**config.mk**
```make
export PLATFORM = asap7
export DESIGN_NAME = sine_table_loader
export DESIGN_NICKNAME = d
export VERILOG_FILES = /design/src/rtl/sine_table_loader.sv
export SDC_FILE = /design/constraint.sdc
export NUM_CORES = 1
export LEC_CHECK = 0
export BUFFER_PORTS_ARGS = -buffer_cell BUFx4_ASAP7_75t_R
export CORE_MARGIN = 3
export CORE_UTILIZATION = 48
export CORNER = BC
export CTS_CLUSTER_DIAMETER = 8
export DETAILED_ROUTE_END_ITERATION = 8
export PLACE_DENSITY = 0.81
export SYNTH_ARGS = -nofsm -noshare
export SYNTH_HDL_FRONTEND = slang
export SYNTH_SLANG_ARGS = --single-unit
```
**constraint.sdc**
```tcl
# times in ps, capacitances in fF
create_clock -name i_clk -period 190 [get_ports i_clk]
set_input_delay 38 -clock i_clk [delete_from_list [all_inputs] [get_ports i_clk]]
set_output_delay 38 -clock i_clk [all_outputs]
set_load 2 [all_outputs]
```
**src/rtl/sine_table_loader.sv**
```systemverilog
// sine_table_loader: port-0 writer for the NCO's 256x16 dual-port sine RAM.
// Assembles little-endian 16-bit samples from a valid/ready byte stream and
// writes them to consecutive RAM addresses starting at 0. The NCO keeps
// reading port 1 while the table is reloaded.
// Optional feature: define LOADER_CHECKSUM_EN to expect one trailing
// checksum byte (modulo-256 sum of all data bytes) and report a mismatch on o_err.

module sine_table_loader #(
    parameter int WORDS = 256
) (
    input  logic        i_clk,
    input  logic        i_rst,
    input  logic        i_start,
    input  logic        i_abort,
    input  logic [7:0]  i_byte_in,
    input  logic        i_byte_valid,
    output logic        o_byte_ready,
    output logic        o_csb0,
    output logic [7:0]  o_addr0,
    output logic [15:0] o_din0,
    output logic        o_busy,
    output logic        o_done,
    output logic        o_err
);

    localparam logic [7:0] LAST_ADDR = 8'(WORDS - 1);

    typedef enum logic [2:0] {
        ST_IDLE = 3'd0,
        ST_LO   = 3'd1,
        ST_HI   = 3'd2,
        ST_WR   = 3'd3,
`ifdef LOADER_CHECKSUM_EN
        ST_CHK  = 3'd4,
`endif
        ST_DONE = 3'd5
    } state_t;

    state_t      r_state;
    state_t      w_state_next;
    logic [7:0]  r_addr0;
    logic [7:0]  w_addr_next;
    logic [15:0] r_din0;
    logic [15:0] w_din_next;
    logic        r_byte_ready;
    logic        w_ready_next;
    logic        r_csb0;
    logic        r_busy;
    logic        r_done;
    logic        w_accept;
    logic        w_active;
`ifdef LOADER_CHECKSUM_EN
    logic [7:0]  r_sum;
    logic [7:0]  w_sum_next;
    logic        r_err;
    logic        w_err_next;
`endif

    assign w_accept = i_byte_valid & r_byte_ready;
    assign w_active = (r_state != ST_IDLE) && (r_state != ST_DONE);

    // Next state and next datapath values for the load sequence.
    always_comb begin
        // NOTE: every target gets a default before any branch, so no path can
        // leave one unassigned and infer a latch.
        w_state_next = r_state;
        w_addr_next  = r_addr0;
        w_din_next   = r_din0;
`ifdef LOADER_CHECKSUM_EN
        w_sum_next   = r_sum;
        w_err_next   = r_err;
`endif
        case (r_state)
            ST_IDLE, ST_DONE: begin
                if (i_start) begin
                    w_state_next = ST_LO;
                    w_addr_next  = 8'd0;
`ifdef LOADER_CHECKSUM_EN
                    w_sum_next   = 8'd0;
                    w_err_next   = 1'b0;
`endif
                end
            end
            ST_LO: begin
                if (w_accept) begin
                    w_din_next[7:0] = i_byte_in;
                    w_state_next    = ST_HI;
`ifdef LOADER_CHECKSUM_EN
                    w_sum_next      = r_sum + i_byte_in;
`endif
                end
            end
            ST_HI: begin
                if (w_accept) begin
                    w_din_next[15:8] = i_byte_in;
                    w_state_next     = ST_WR;
`ifdef LOADER_CHECKSUM_EN
                    w_sum_next       = r_sum + i_byte_in;
`endif
                end
            end
            ST_WR: begin
                // The last address holds (no wrap past 255) until the next start.
                if (r_addr0 == LAST_ADDR) begin
`ifdef LOADER_CHECKSUM_EN
                    w_state_next = ST_CHK;
`else
                    w_state_next = ST_DONE;
`endif
                end else begin
                    w_addr_next  = r_addr0 + 8'd1;
                    w_state_next = ST_LO;
                end
            end
`ifdef LOADER_CHECKSUM_EN
            ST_CHK: begin
                if (w_accept) begin
                    w_err_next   = (i_byte_in != r_sum);
                    w_state_next = ST_DONE;
                end
            end
`endif
            default: begin
                w_state_next = ST_IDLE;
            end
        endcase

        // Abort cancels any in-progress load; words already written stay in RAM.
        if (i_abort && w_active) begin
            w_state_next = ST_IDLE;
            w_addr_next  = 8'd0;
        end

        w_ready_next = (w_state_next == ST_LO) || (w_state_next == ST_HI);
`ifdef LOADER_CHECKSUM_EN
        if (w_state_next == ST_CHK) begin
            w_ready_next = 1'b1;
        end
`endif
    end

    // FSM state register.
    always_ff @(posedge i_clk) begin
        if (i_rst) begin
            r_state <= ST_IDLE;
        end else begin
            r_state <= w_state_next;
        end
    end

    // Datapath and output flops, decoded from the next state so every output is registered.
    always_ff @(posedge i_clk) begin
        // NOTE: non-blocking assignments so every flop samples pre-edge values.
        if (i_rst) begin
            r_addr0      <= 8'd0;
            r_din0       <= 16'd0;
            r_byte_ready <= 1'b0;
            r_csb0       <= 1'b1;
            r_busy       <= 1'b0;
            r_done       <= 1'b0;
`ifdef LOADER_CHECKSUM_EN
            r_sum        <= 8'd0;
            r_err        <= 1'b0;
`endif
        end else begin
            r_addr0      <= w_addr_next;
            r_din0       <= w_din_next;
            r_byte_ready <= w_ready_next;
            r_csb0       <= (w_state_next != ST_WR);
            r_busy       <= (w_state_next != ST_IDLE) && (w_state_next != ST_DONE);
            r_done       <= (w_state_next == ST_DONE);
`ifdef LOADER_CHECKSUM_EN
            r_sum        <= w_sum_next;
            r_err        <= w_err_next;
`endif
        end
    end

    // The RAM captures on the edge that ends the WR cycle, so abort or reset
    // raised during WR must mask the chip select within that same cycle.
    assign o_csb0       = r_csb0 | i_abort | i_rst;
    assign o_byte_ready = r_byte_ready;
    assign o_addr0      = r_addr0;
    assign o_din0       = r_din0;
    assign o_busy       = r_busy;
    assign o_done       = r_done;
`ifdef LOADER_CHECKSUM_EN
    assign o_err        = r_err;
`else
    assign o_err        = 1'b0;
`endif

endmodule
```
**asap7_excerpts/config.mk**
```make
# Some lines of asap7/config.mk
# A value set with ?= is a default, which the design's own settings replace.
export DONT_USE_CELLS          = *x1p*_ASAP7* *xp*_ASAP7*
export DONT_USE_CELLS          += SDF* ICG*
export PLACE_DENSITY ?= 0.60
export MIN_ROUTING_LAYER       ?= M2
export MIN_CLK_ROUTING_LAYER   ?= M4
export MAX_ROUTING_LAYER       ?= M7
```
**asap7_excerpts/tech.lef**
```lef
# Some lines of asap7/lef/asap7_tech_1x_201209.lef
LAYER M2
  TYPE ROUTING ;
  DIRECTION HORIZONTAL ;
  WIDTH 0.018 ;
  PITCH 0.045 0.036 ;
END M2
LAYER M3
  TYPE ROUTING ;
  DIRECTION VERTICAL ;
  PITCH 0.036 ;
  WIDTH 0.018 ;
END M3
LAYER M4
  TYPE ROUTING ;
  DIRECTION HORIZONTAL ;
  PITCH 0.048 ;
  WIDTH 0.024 ;
END M4
LAYER M5
  TYPE ROUTING ;
  DIRECTION VERTICAL ;
  PITCH 0.048 ;
  WIDTH 0.024 ;
END M5
LAYER M6
  TYPE ROUTING ;
  DIRECTION HORIZONTAL ;
  PITCH 0.064 ;
  WIDTH 0.032 ;
END M6
LAYER M7
  TYPE ROUTING ;
  DIRECTION VERTICAL ;
  PITCH 0.064 ;
  WIDTH 0.032 ;
  TYPE ROUTING ;
  DIRECTION VERTICAL ;
END M7
# Some lines of asap7/lef/asap7sc7p5t_28_R_1x_220121a.lef
SITE asap7sc7p5t
  CLASS CORE ;
  SIZE 0.054 BY 0.270 ;
END asap7sc7p5t
```
**asap7_excerpts/setRC.tcl**
```tcl
# Some lines of asap7/setRC.tcl
# Resistance in kohm and capacitance in fF, per um of wire. Final timing uses extracted values instead.
set_layer_rc -layer M2 -resistance 4.62311E-02 -capacitance 1.84542E-01
set_layer_rc -layer M3 -resistance 3.63251E-02 -capacitance 1.53955E-01
set_layer_rc -layer M4 -resistance 2.03083E-02 -capacitance 1.89434E-01
set_layer_rc -layer M5 -resistance 1.93005E-02 -capacitance 1.71593E-01
set_layer_rc -layer M6 -resistance 1.18619E-02 -capacitance 1.76146E-01
set_layer_rc -layer M7 -resistance 1.25311E-02 -capacitance 1.47030E-01
set_wire_rc -signal -resistance 3.23151E-02 -capacitance 1.73323E-01
set_wire_rc -clock -resistance 5.13971E-02 -capacitance 1.44549E-01
```
**asap7_excerpts/cells.lib**
```liberty
/* An excerpt, not the whole library; the values are those that the flow read. It holds, for a
   selection of cell families, the type with the most instances after synthesis. It also covers part
   of the worst setup path after synthesis. Delay tables are given for some arcs of that path, cut
   to the rows and columns near its slews and loads. Where several tables fit an arc's edges, the
   slowest sets its delay; tables that set no delay on this path are left out. The other tables are
   samples, cut to their first index points. All files have the units and conditions of the first.
   Other cells, attributes and tables are omitted. */
/* asap7/lib/NLDM/asap7sc7p5t_AO_RVT_FF_nldm_211120.lib.gz */
library (asap7sc7p5t_AO_RVT_FF_nldm_211120) {
  delay_model : table_lookup;
  capacitive_load_unit (1,ff);
  leakage_power_unit : "1pW";
  time_unit : "1ps";
  voltage_unit : "1V";
  nom_temperature : 0;
  nom_voltage : 0.77;
  operating_conditions (PVT_0P77V_0C) {
    process : 1;
    temperature : 0;
    voltage : 0.77;
  }
  lu_table_template (delay_template_7x7_x1) {
    variable_1 : input_net_transition;
    variable_2 : total_output_net_capacitance;
  }
  cell (AO32x2_ASAP7_75t_R) {
    area : 0.13122;
    pin (Y) {
      direction : output;
      function : "(A1 * A2 * A3) + (B1 * B2)";
      timing () {
        related_pin : "B2";
        timing_sense : positive_unate;
        timing_type : combinational;
        when : "(A1 * A2 * !A3 * B1)";
        cell_fall (delay_template_7x7_x1) {
          index_1 ("20, 40, 80");
          index_2 ("2.88, 5.76");
          values ( \
            "33.3092, 37.9404", \
            "39.8289, 44.495", \
            "49.7112, 54.4573" \
          );
        }
      }
    }
    pin (A1) {
      direction : input;
      capacitance : 0.561922;
    }
    pin (A2) {
      direction : input;
      capacitance : 0.469544;
    }
    pin (A3) {
      direction : input;
      capacitance : 0.517215;
    }
    pin (B1) {
      direction : input;
      capacitance : 0.487359;
    }
    pin (B2) {
      direction : input;
      capacitance : 0.443631;
    }
  }
}
/* asap7/lib/NLDM/asap7sc7p5t_INVBUF_RVT_FF_nldm_220122.lib.gz */
library (asap7sc7p5t_INVBUF_RVT_FF_nldm_211120) {
  lu_table_template (delay_template_7x7_x1) {
    variable_1 : input_net_transition;
    variable_2 : total_output_net_capacitance;
  }
  cell (BUFx6f_ASAP7_75t_R) {
    area : 0.1458;
    pin (Y) {
      direction : output;
      function : "A";
      timing () {
        related_pin : "A";
        timing_sense : positive_unate;
        timing_type : combinational;
        cell_fall (delay_template_7x7_x1) {
          index_1 ("5, 10, 20");
          index_2 ("2.88, 5.76");
          values ( \
            "11.6621, 13.293", \
            "13.3651, 14.9841", \
            "16.4406, 18.0847" \
          );
        }
      }
    }
    pin (A) {
      direction : input;
      capacitance : 1.33316;
    }
  }
  cell (INVx1_ASAP7_75t_R) {
    area : 0.04374;
    leakage_power () {
      value : 32.6162;
    }
    pin (Y) {
      direction : output;
      function : "!A";
    }
    pin (A) {
      direction : input;
      capacitance : 0.683716;
    }
  }
}
/* asap7/lib/NLDM/asap7sc7p5t_OA_RVT_FF_nldm_211120.lib.gz */
library (asap7sc7p5t_OA_RVT_FF_nldm_211120) {
  lu_table_template (delay_template_7x7_x1) {
    variable_1 : input_net_transition;
    variable_2 : total_output_net_capacitance;
  }
  cell (OA211x2_ASAP7_75t_R) {
    area : 0.11664;
    leakage_power () {
      value : 109.87;
    }
    pin (Y) {
      direction : output;
      function : "(A1 * B * C) + (A2 * B * C)";
      timing () {
        related_pin : "A2";
        timing_sense : positive_unate;
        timing_type : combinational;
        cell_fall (delay_template_7x7_x1) {
          index_1 ("5, 10");
          index_2 ("1.44, 2.88");
          values ( \
            "22.2619, 25.0591", \
            "23.5575, 26.3436" \
          );
        }
      }
    }
    pin (A1) {
      direction : input;
      capacitance : 0.541166;
    }
    pin (A2) {
      direction : input;
      capacitance : 0.570419;
    }
    pin (B) {
      direction : input;
      capacitance : 0.437017;
    }
    pin (C) {
      direction : input;
      capacitance : 0.447261;
    }
  }
}
/* asap7/lib/NLDM/asap7sc7p5t_SIMPLE_RVT_FF_nldm_211120.lib.gz */
library (asap7sc7p5t_SIMPLE_RVT_FF_nldm_250407) {
  lu_table_template (delay_template_7x7) {
    variable_1 : input_net_transition;
    variable_2 : total_output_net_capacitance;
  }
  cell (AND3x1_ASAP7_75t_R) {
    area : 0.08748;
    pin (Y) {
      direction : output;
      function : "(A * B * C)";
      timing () {
        related_pin : "C";
        timing_sense : positive_unate;
        timing_type : combinational;
        cell_fall (delay_template_7x7) {
          index_1 ("10, 20, 40");
          index_2 ("0.72, 1.44, 2.88");
          values ( \
            "13.1027, 15.0537, 18.5917", \
            "15.9746, 17.9579, 21.5274", \
            "20.0091, 22.0642, 25.6933" \
          );
        }
      }
    }
    pin (A) {
      direction : input;
      capacitance : 0.653322;
    }
    pin (B) {
      direction : input;
      capacitance : 0.612447;
    }
    pin (C) {
      direction : input;
      capacitance : 0.645417;
    }
  }
  cell (NAND2x1_ASAP7_75t_R) {
    area : 0.08748;
    cell_leakage_power : 73.0228;
    leakage_power () {
      value : 73.0228;
    }
    pin (Y) {
      direction : output;
      function : "(!A) + (!B)";
    }
    pin (A) {
      direction : input;
      capacitance : 1.07898;
    }
    pin (B) {
      direction : input;
      capacitance : 1.08055;
    }
  }
  cell (OR5x1_ASAP7_75t_R) {
    area : 0.11664;
    pin (Y) {
      direction : output;
      function : "(A) + (B) + (C) + (D) + (E)";
      timing () {
        related_pin : "E";
        timing_sense : positive_unate;
        timing_type : combinational;
        cell_fall (delay_template_7x7) {
          index_1 ("5, 10, 20");
          index_2 ("1.44, 2.88, 5.76");
          values ( \
            "34.6834, 39.835, 48.3359", \
            "35.5111, 40.6736, 49.1681", \
            "36.968, 42.1233, 50.6051" \
          );
        }
      }
    }
    pin (A) {
      direction : input;
      capacitance : 0.56734;
    }
    pin (B) {
      direction : input;
      capacitance : 0.522478;
    }
    pin (C) {
      direction : input;
      capacitance : 0.520474;
    }
    pin (D) {
      direction : input;
      capacitance : 0.52088;
    }
    pin (E) {
      direction : input;
      capacitance : 0.561649;
    }
  }
}
/* asap7/lib/NLDM/asap7sc7p5t_SEQ_RVT_FF_nldm_220123.lib */
library (asap7sc7p5t_SEQ_RVT_FF_nldm_220123) {
  lu_table_template (delay_template_7x7) {
    variable_1 : input_net_transition;
    variable_2 : total_output_net_capacitance;
  }
  power_lut_template (passive_power_template_7x1) {
    variable_1 : input_transition_time;
  }
  cell (DFFHQNx1_ASAP7_75t_R) {
    area : 0.2916;
    leakage_power () {
      value : 150.698;
    }
    pin (QN) {
      direction : output;
      function : "IQN";
      timing () {
        related_pin : "CLK";
        timing_sense : non_unate;
        timing_type : rising_edge;
        cell_fall (delay_template_7x7) {
          index_1 ("5, 10");
          index_2 ("0.72, 1.44, 2.88");
          values ( \
            "32.221, 35.789, 41.5655", \
            "33.746, 37.3171, 43.095" \
          );
        }
      }
    }
    pin (CLK) {
      direction : input;
      capacitance : 0.52201;
      internal_power () {
        when : "(!D * !QN)";
        fall_power (passive_power_template_7x1) {
          index_1 ("5, 10");
          values ( \
            "0.729938, 0.724046" \
          );
        }
      }
    }
    pin (D) {
      direction : input;
      capacitance : 0.62135;
    }
    ff (IQN,IQNN) {
      clocked_on : "CLK";
      next_state : "!D";
    }
  }
}
```
# The excerpt's cells in the synthesized netlist

Instances and area:

| cell type        | count | total area (µm²) |
|---|---|---|
| INVx1            | 35    | 1.531 |
| DFFHQNx1         | 30    | 8.748 |
| NAND2x1          | 20    | 1.750 |
| OA211x2          | 19    | 2.216 |
| AND3x1           | 8     | 0.700 |
| OR5x1            | 4     | 0.467 |
| BUFx6f           | 1     | 0.146 |
| AO32x2           | 1     | 0.131 |
| other types (17) | 47    | 4.768 |
| total            | 165   | 20.456 |

# Slew, load and delay along the worst setup path after synthesis

No wires, ideal clock.

Path kind: flip-flop to flip-flop
Clock arrival at the launching flip-flop: 0.0 ps

Arc by arc:

| cell type | timing arc | edges        | slew at the input (ps) | fanout | load capacitance (fF) | arc delay (ps) |
|---|---|---|---|---|---|---|
| DFFHQNx1  | CLK to QN  | rise to fall | 0.0                    | 1      | 1.33                  | 33.7 |
| BUFx6f    | A to Y     | fall to fall | 16.7                   | 7      | 5.67                  | 17.0 |
| OR4x1     | B to Y     | fall to fall | 8.5                    | 3      | 2.28                  | 30.0 |
| OR5x1     | E to Y     | fall to fall | 18.1                   | 4      | 2.79                  | 41.5 |
| AO32x2    | B2 to Y    | fall to fall | 22.2                   | 4      | 4.03                  | 35.9 |
| AND3x1    | C to Y     | fall to fall | 16.9                   | 1      | 0.57                  | 14.7 |
| OA211x2   | A2 to Y    | fall to fall | 5.7                    | 1      | 0.62                  | 20.9 |

Data arrival time: 193.7 ps
Required time: 179.8 ps
Slack: -13.9 ps

==> out/qor.yml <==
p_sw_share_pct: 26.96
dp.cells: 250
cts_sinks: 30
drcViolationCount: 0
p_comb_share_pct: 13.1
fmax_mhz: 5387
grt_max_degree: 19
synth_xor_area_share_pct: 0.7840
crit_fanout: 4
synth-compound-area-share_pct: 22.52
hold_violations: 0
p_leak_nw: 17.42
fin_worst_skew_ps: 2.896
crit_arrival_ps: 223
min-delay-start: "i_byte_in[0]"
fin_nets: 224
synth.most_common_cell: "INVx1"
fin_crit_sh_pct: 97.70
worst_slack_ps: 4.368
setup_viol: 0
synth_nets: 178
clk_latency_ps: 37
clkPwrFrac_pct: 31.7
p_sw_mw: 0.1211
tightest_slew_ps: 64.59
start_util_pct: 50.83
drtAntennaViolNets: 0
h-tree-depth: 2
grt_use_m3_pct: 6.766
core-area_um2: 40.24
drv_slew: 0
synth_adder_area_share_pct: 0
cap_violations: 0
portBuffers: 40
synthDistinctLibCells: 25
holdWs_ps: 24.04
grt.busiest_layer: "M2"
via_per_inst: 6.109
place_ws_ps: 1.336
end_kind: "register"
synth_top_area_share_pct: 42.77
rows: 23
rsz0062_at_grt: "false"
finalCriticalPeriod_ps: 185.6
grt_usage_pct: 3.779
seqPwrFrac_pct: 55.2
irDropWorstVdd_mv: 5.018
die_height_um: 12.53
gp_congestion: 0.4998
clock_path_buffers: 2
setup_tns_ps: 0
grt_pass1_wl_um: 747
synthToLayoutAreaGrowth_pct: 29.58
async_flop_share_pct: 0
required_ps: 228
ios: 42
cts_resized: 0
utilization_pct: 65.87
outcome: "completed"
synth_comb_area_leader: "compound AO/OA/AOI/OAI gates"
synth_top_cell_by_area: "DFFHQNx1"
dp_hpwl_um: 389.6
synthSimpleGateAreaFrac_pct: 22.10
use_m2_pct: 7.293
ys.flop_type: "DFFHQNx1"
reg2reg_from: "o_addr0[3]"
syn_area_um2: 20.46
min_path_type: "in -> reg"
powerDensity_nw_per_um2: 16940
grt_pass1_vias: 1491
clk_pin_slew_ps: 23
numCtsBuffers: 5
routedWlPerCell_um: 1.876
slew_headroom_pct: 79.81
post-cts-setup-buffer-count: 0
synth.avg_cell_area_um2: 0.1240
worstSetupStartpoint: "o_addr0[3]"
gr-total-overflow: 0
dieWidth_um: 12.53
finalNonFillerCells: 258
drtIter0Drc: 74
cp-start-kind: "register"
clock-root-buffer: "BUFx2"
crit_type: "reg -> reg"
cts_tree: "done"
cts_hold_buffers: 0
ys_warn_count: 1
syn_inst: 165
layout-drive-gt1-share_pct: 42.45
yosysSeqAreaShare_pct: 42.77
antennaDiodeCount: 0
internal_power_mw: 0.3280
drt-total-wl_um: 484
ys_ff_latch: 30
dieArea_um2: 157.0
detailroute.via_count: 1576
grtUsagem4_pct: 2.822
ys_top_cells_by_count: "INVx1 (35), DFFHQNx1 (30), NAND2x1 (20)"
synth.area.top_cells: "DFFHQNx1 (43%), OA211x2 (11%), NAND2x1 (8.6%), INVx1 (7.5%), OA21x2 (3.5%)"
first_pass_iters: 2
## final cells by class
type	count	area [um2]
clock buffer	6	0.4811
clock inverter	2	0.1458
fill	231	13.73
inverter	35	1.531
multi-input combinational	89	9.287
sequential	30	8.748
tap	46	1.341
tie	1	0.04374
timing repair buffer	49	4.928
## layout by cell type, fill, tap and decap left out
master,count
INVx1,35
DFFHQNx1,30
AO32x2,1
NAND2x1,20
AND2x2,5
OA211x2,19
OR4x1,2
BUFx3,8
AOI211x1,1
INVx3,2
OAI21x1,1
BUFx2,5
XNOR2x2,1
AND3x1,8
AOI21x1,3
OR5x1,4
AOI22x1,1
TIELOx1,1
AND4x1,1
AO21x1,4
NOR3x1,1
BUFx6f,1
AOI221x1,2
BUFx4f,1
OA21x2,7
OR3x1,5
BUFx4,40
NOR2x1,3
## final timing paths
| path | cells past startpoint | slack, ps | to |
|---|---|---|---|
| max reg2reg | 5 | 4 | o_addr0[7] |
| min reg2reg | 1 | 42 | o_addr0[5] |
| max | 5 | 4 | o_addr0[7] |
| min | 2 | 24 | o_din0[8] |
## power by group through the flow
stage	logic [mW]	clock network [mW]	registers [mW]
global placement	0.0577	0	0.258
floorplan	0.0366	0	0.257
detailed placement	0.0588	0	0.258
finish	0.0588	0.142	0.248
global route	0.0615	0.152	0.248
CTS	0.0590	0.144	0.248
## metrics by stage
| step | area [um2] | total power, mW |
|---|---|---|
| after floorplan | 20.48 | 0.2937 |
| after global placement | 25.88 | 0.3153 |
| after detailed placement | 25.88 | 0.3164 |
| after CTS | 26.51 | 0.4510 |
| after global routing | 26.51 | 0.4623 |
| final | 26.51 | 0.4490 |
## state kept, by name, summed over array words and instances, names as in the netlist
| signal | flops |
|---|---|
| o_din0 | 16 |
| r_csb0 | 1 |
| o_byte_ready | 1 |
| o_addr0 | 8 |
| o_busy | 1 |
| r_state | 3 |
## critical path, cell delays in order (launching register included)
cell and delay [ps]:
DFFHQNx1 43, OR4x1 31, OR5x1 36, AO32x2 36, AND3x1 16, OA211x2 22
## kinds of logic (layout without fill, tap and decap cells)
kind of cell,Yosys count,after routing
and+or+nand+nor,49,49
buffers and inverters,45,92
AOI/OAI and AO/OA,39,39
DFF,30,30
other,1,1
xor gates and xnor gates,1,1
## layer usage
layer  part of all wire (%)  routed length, um
M7                        0                  0
M6                        0                  0
M5                      6.8                 33
M4                       14                 67
M3                       44                214
M2                       35                169
Note: power is estimated with default switching activity, not from simulation.
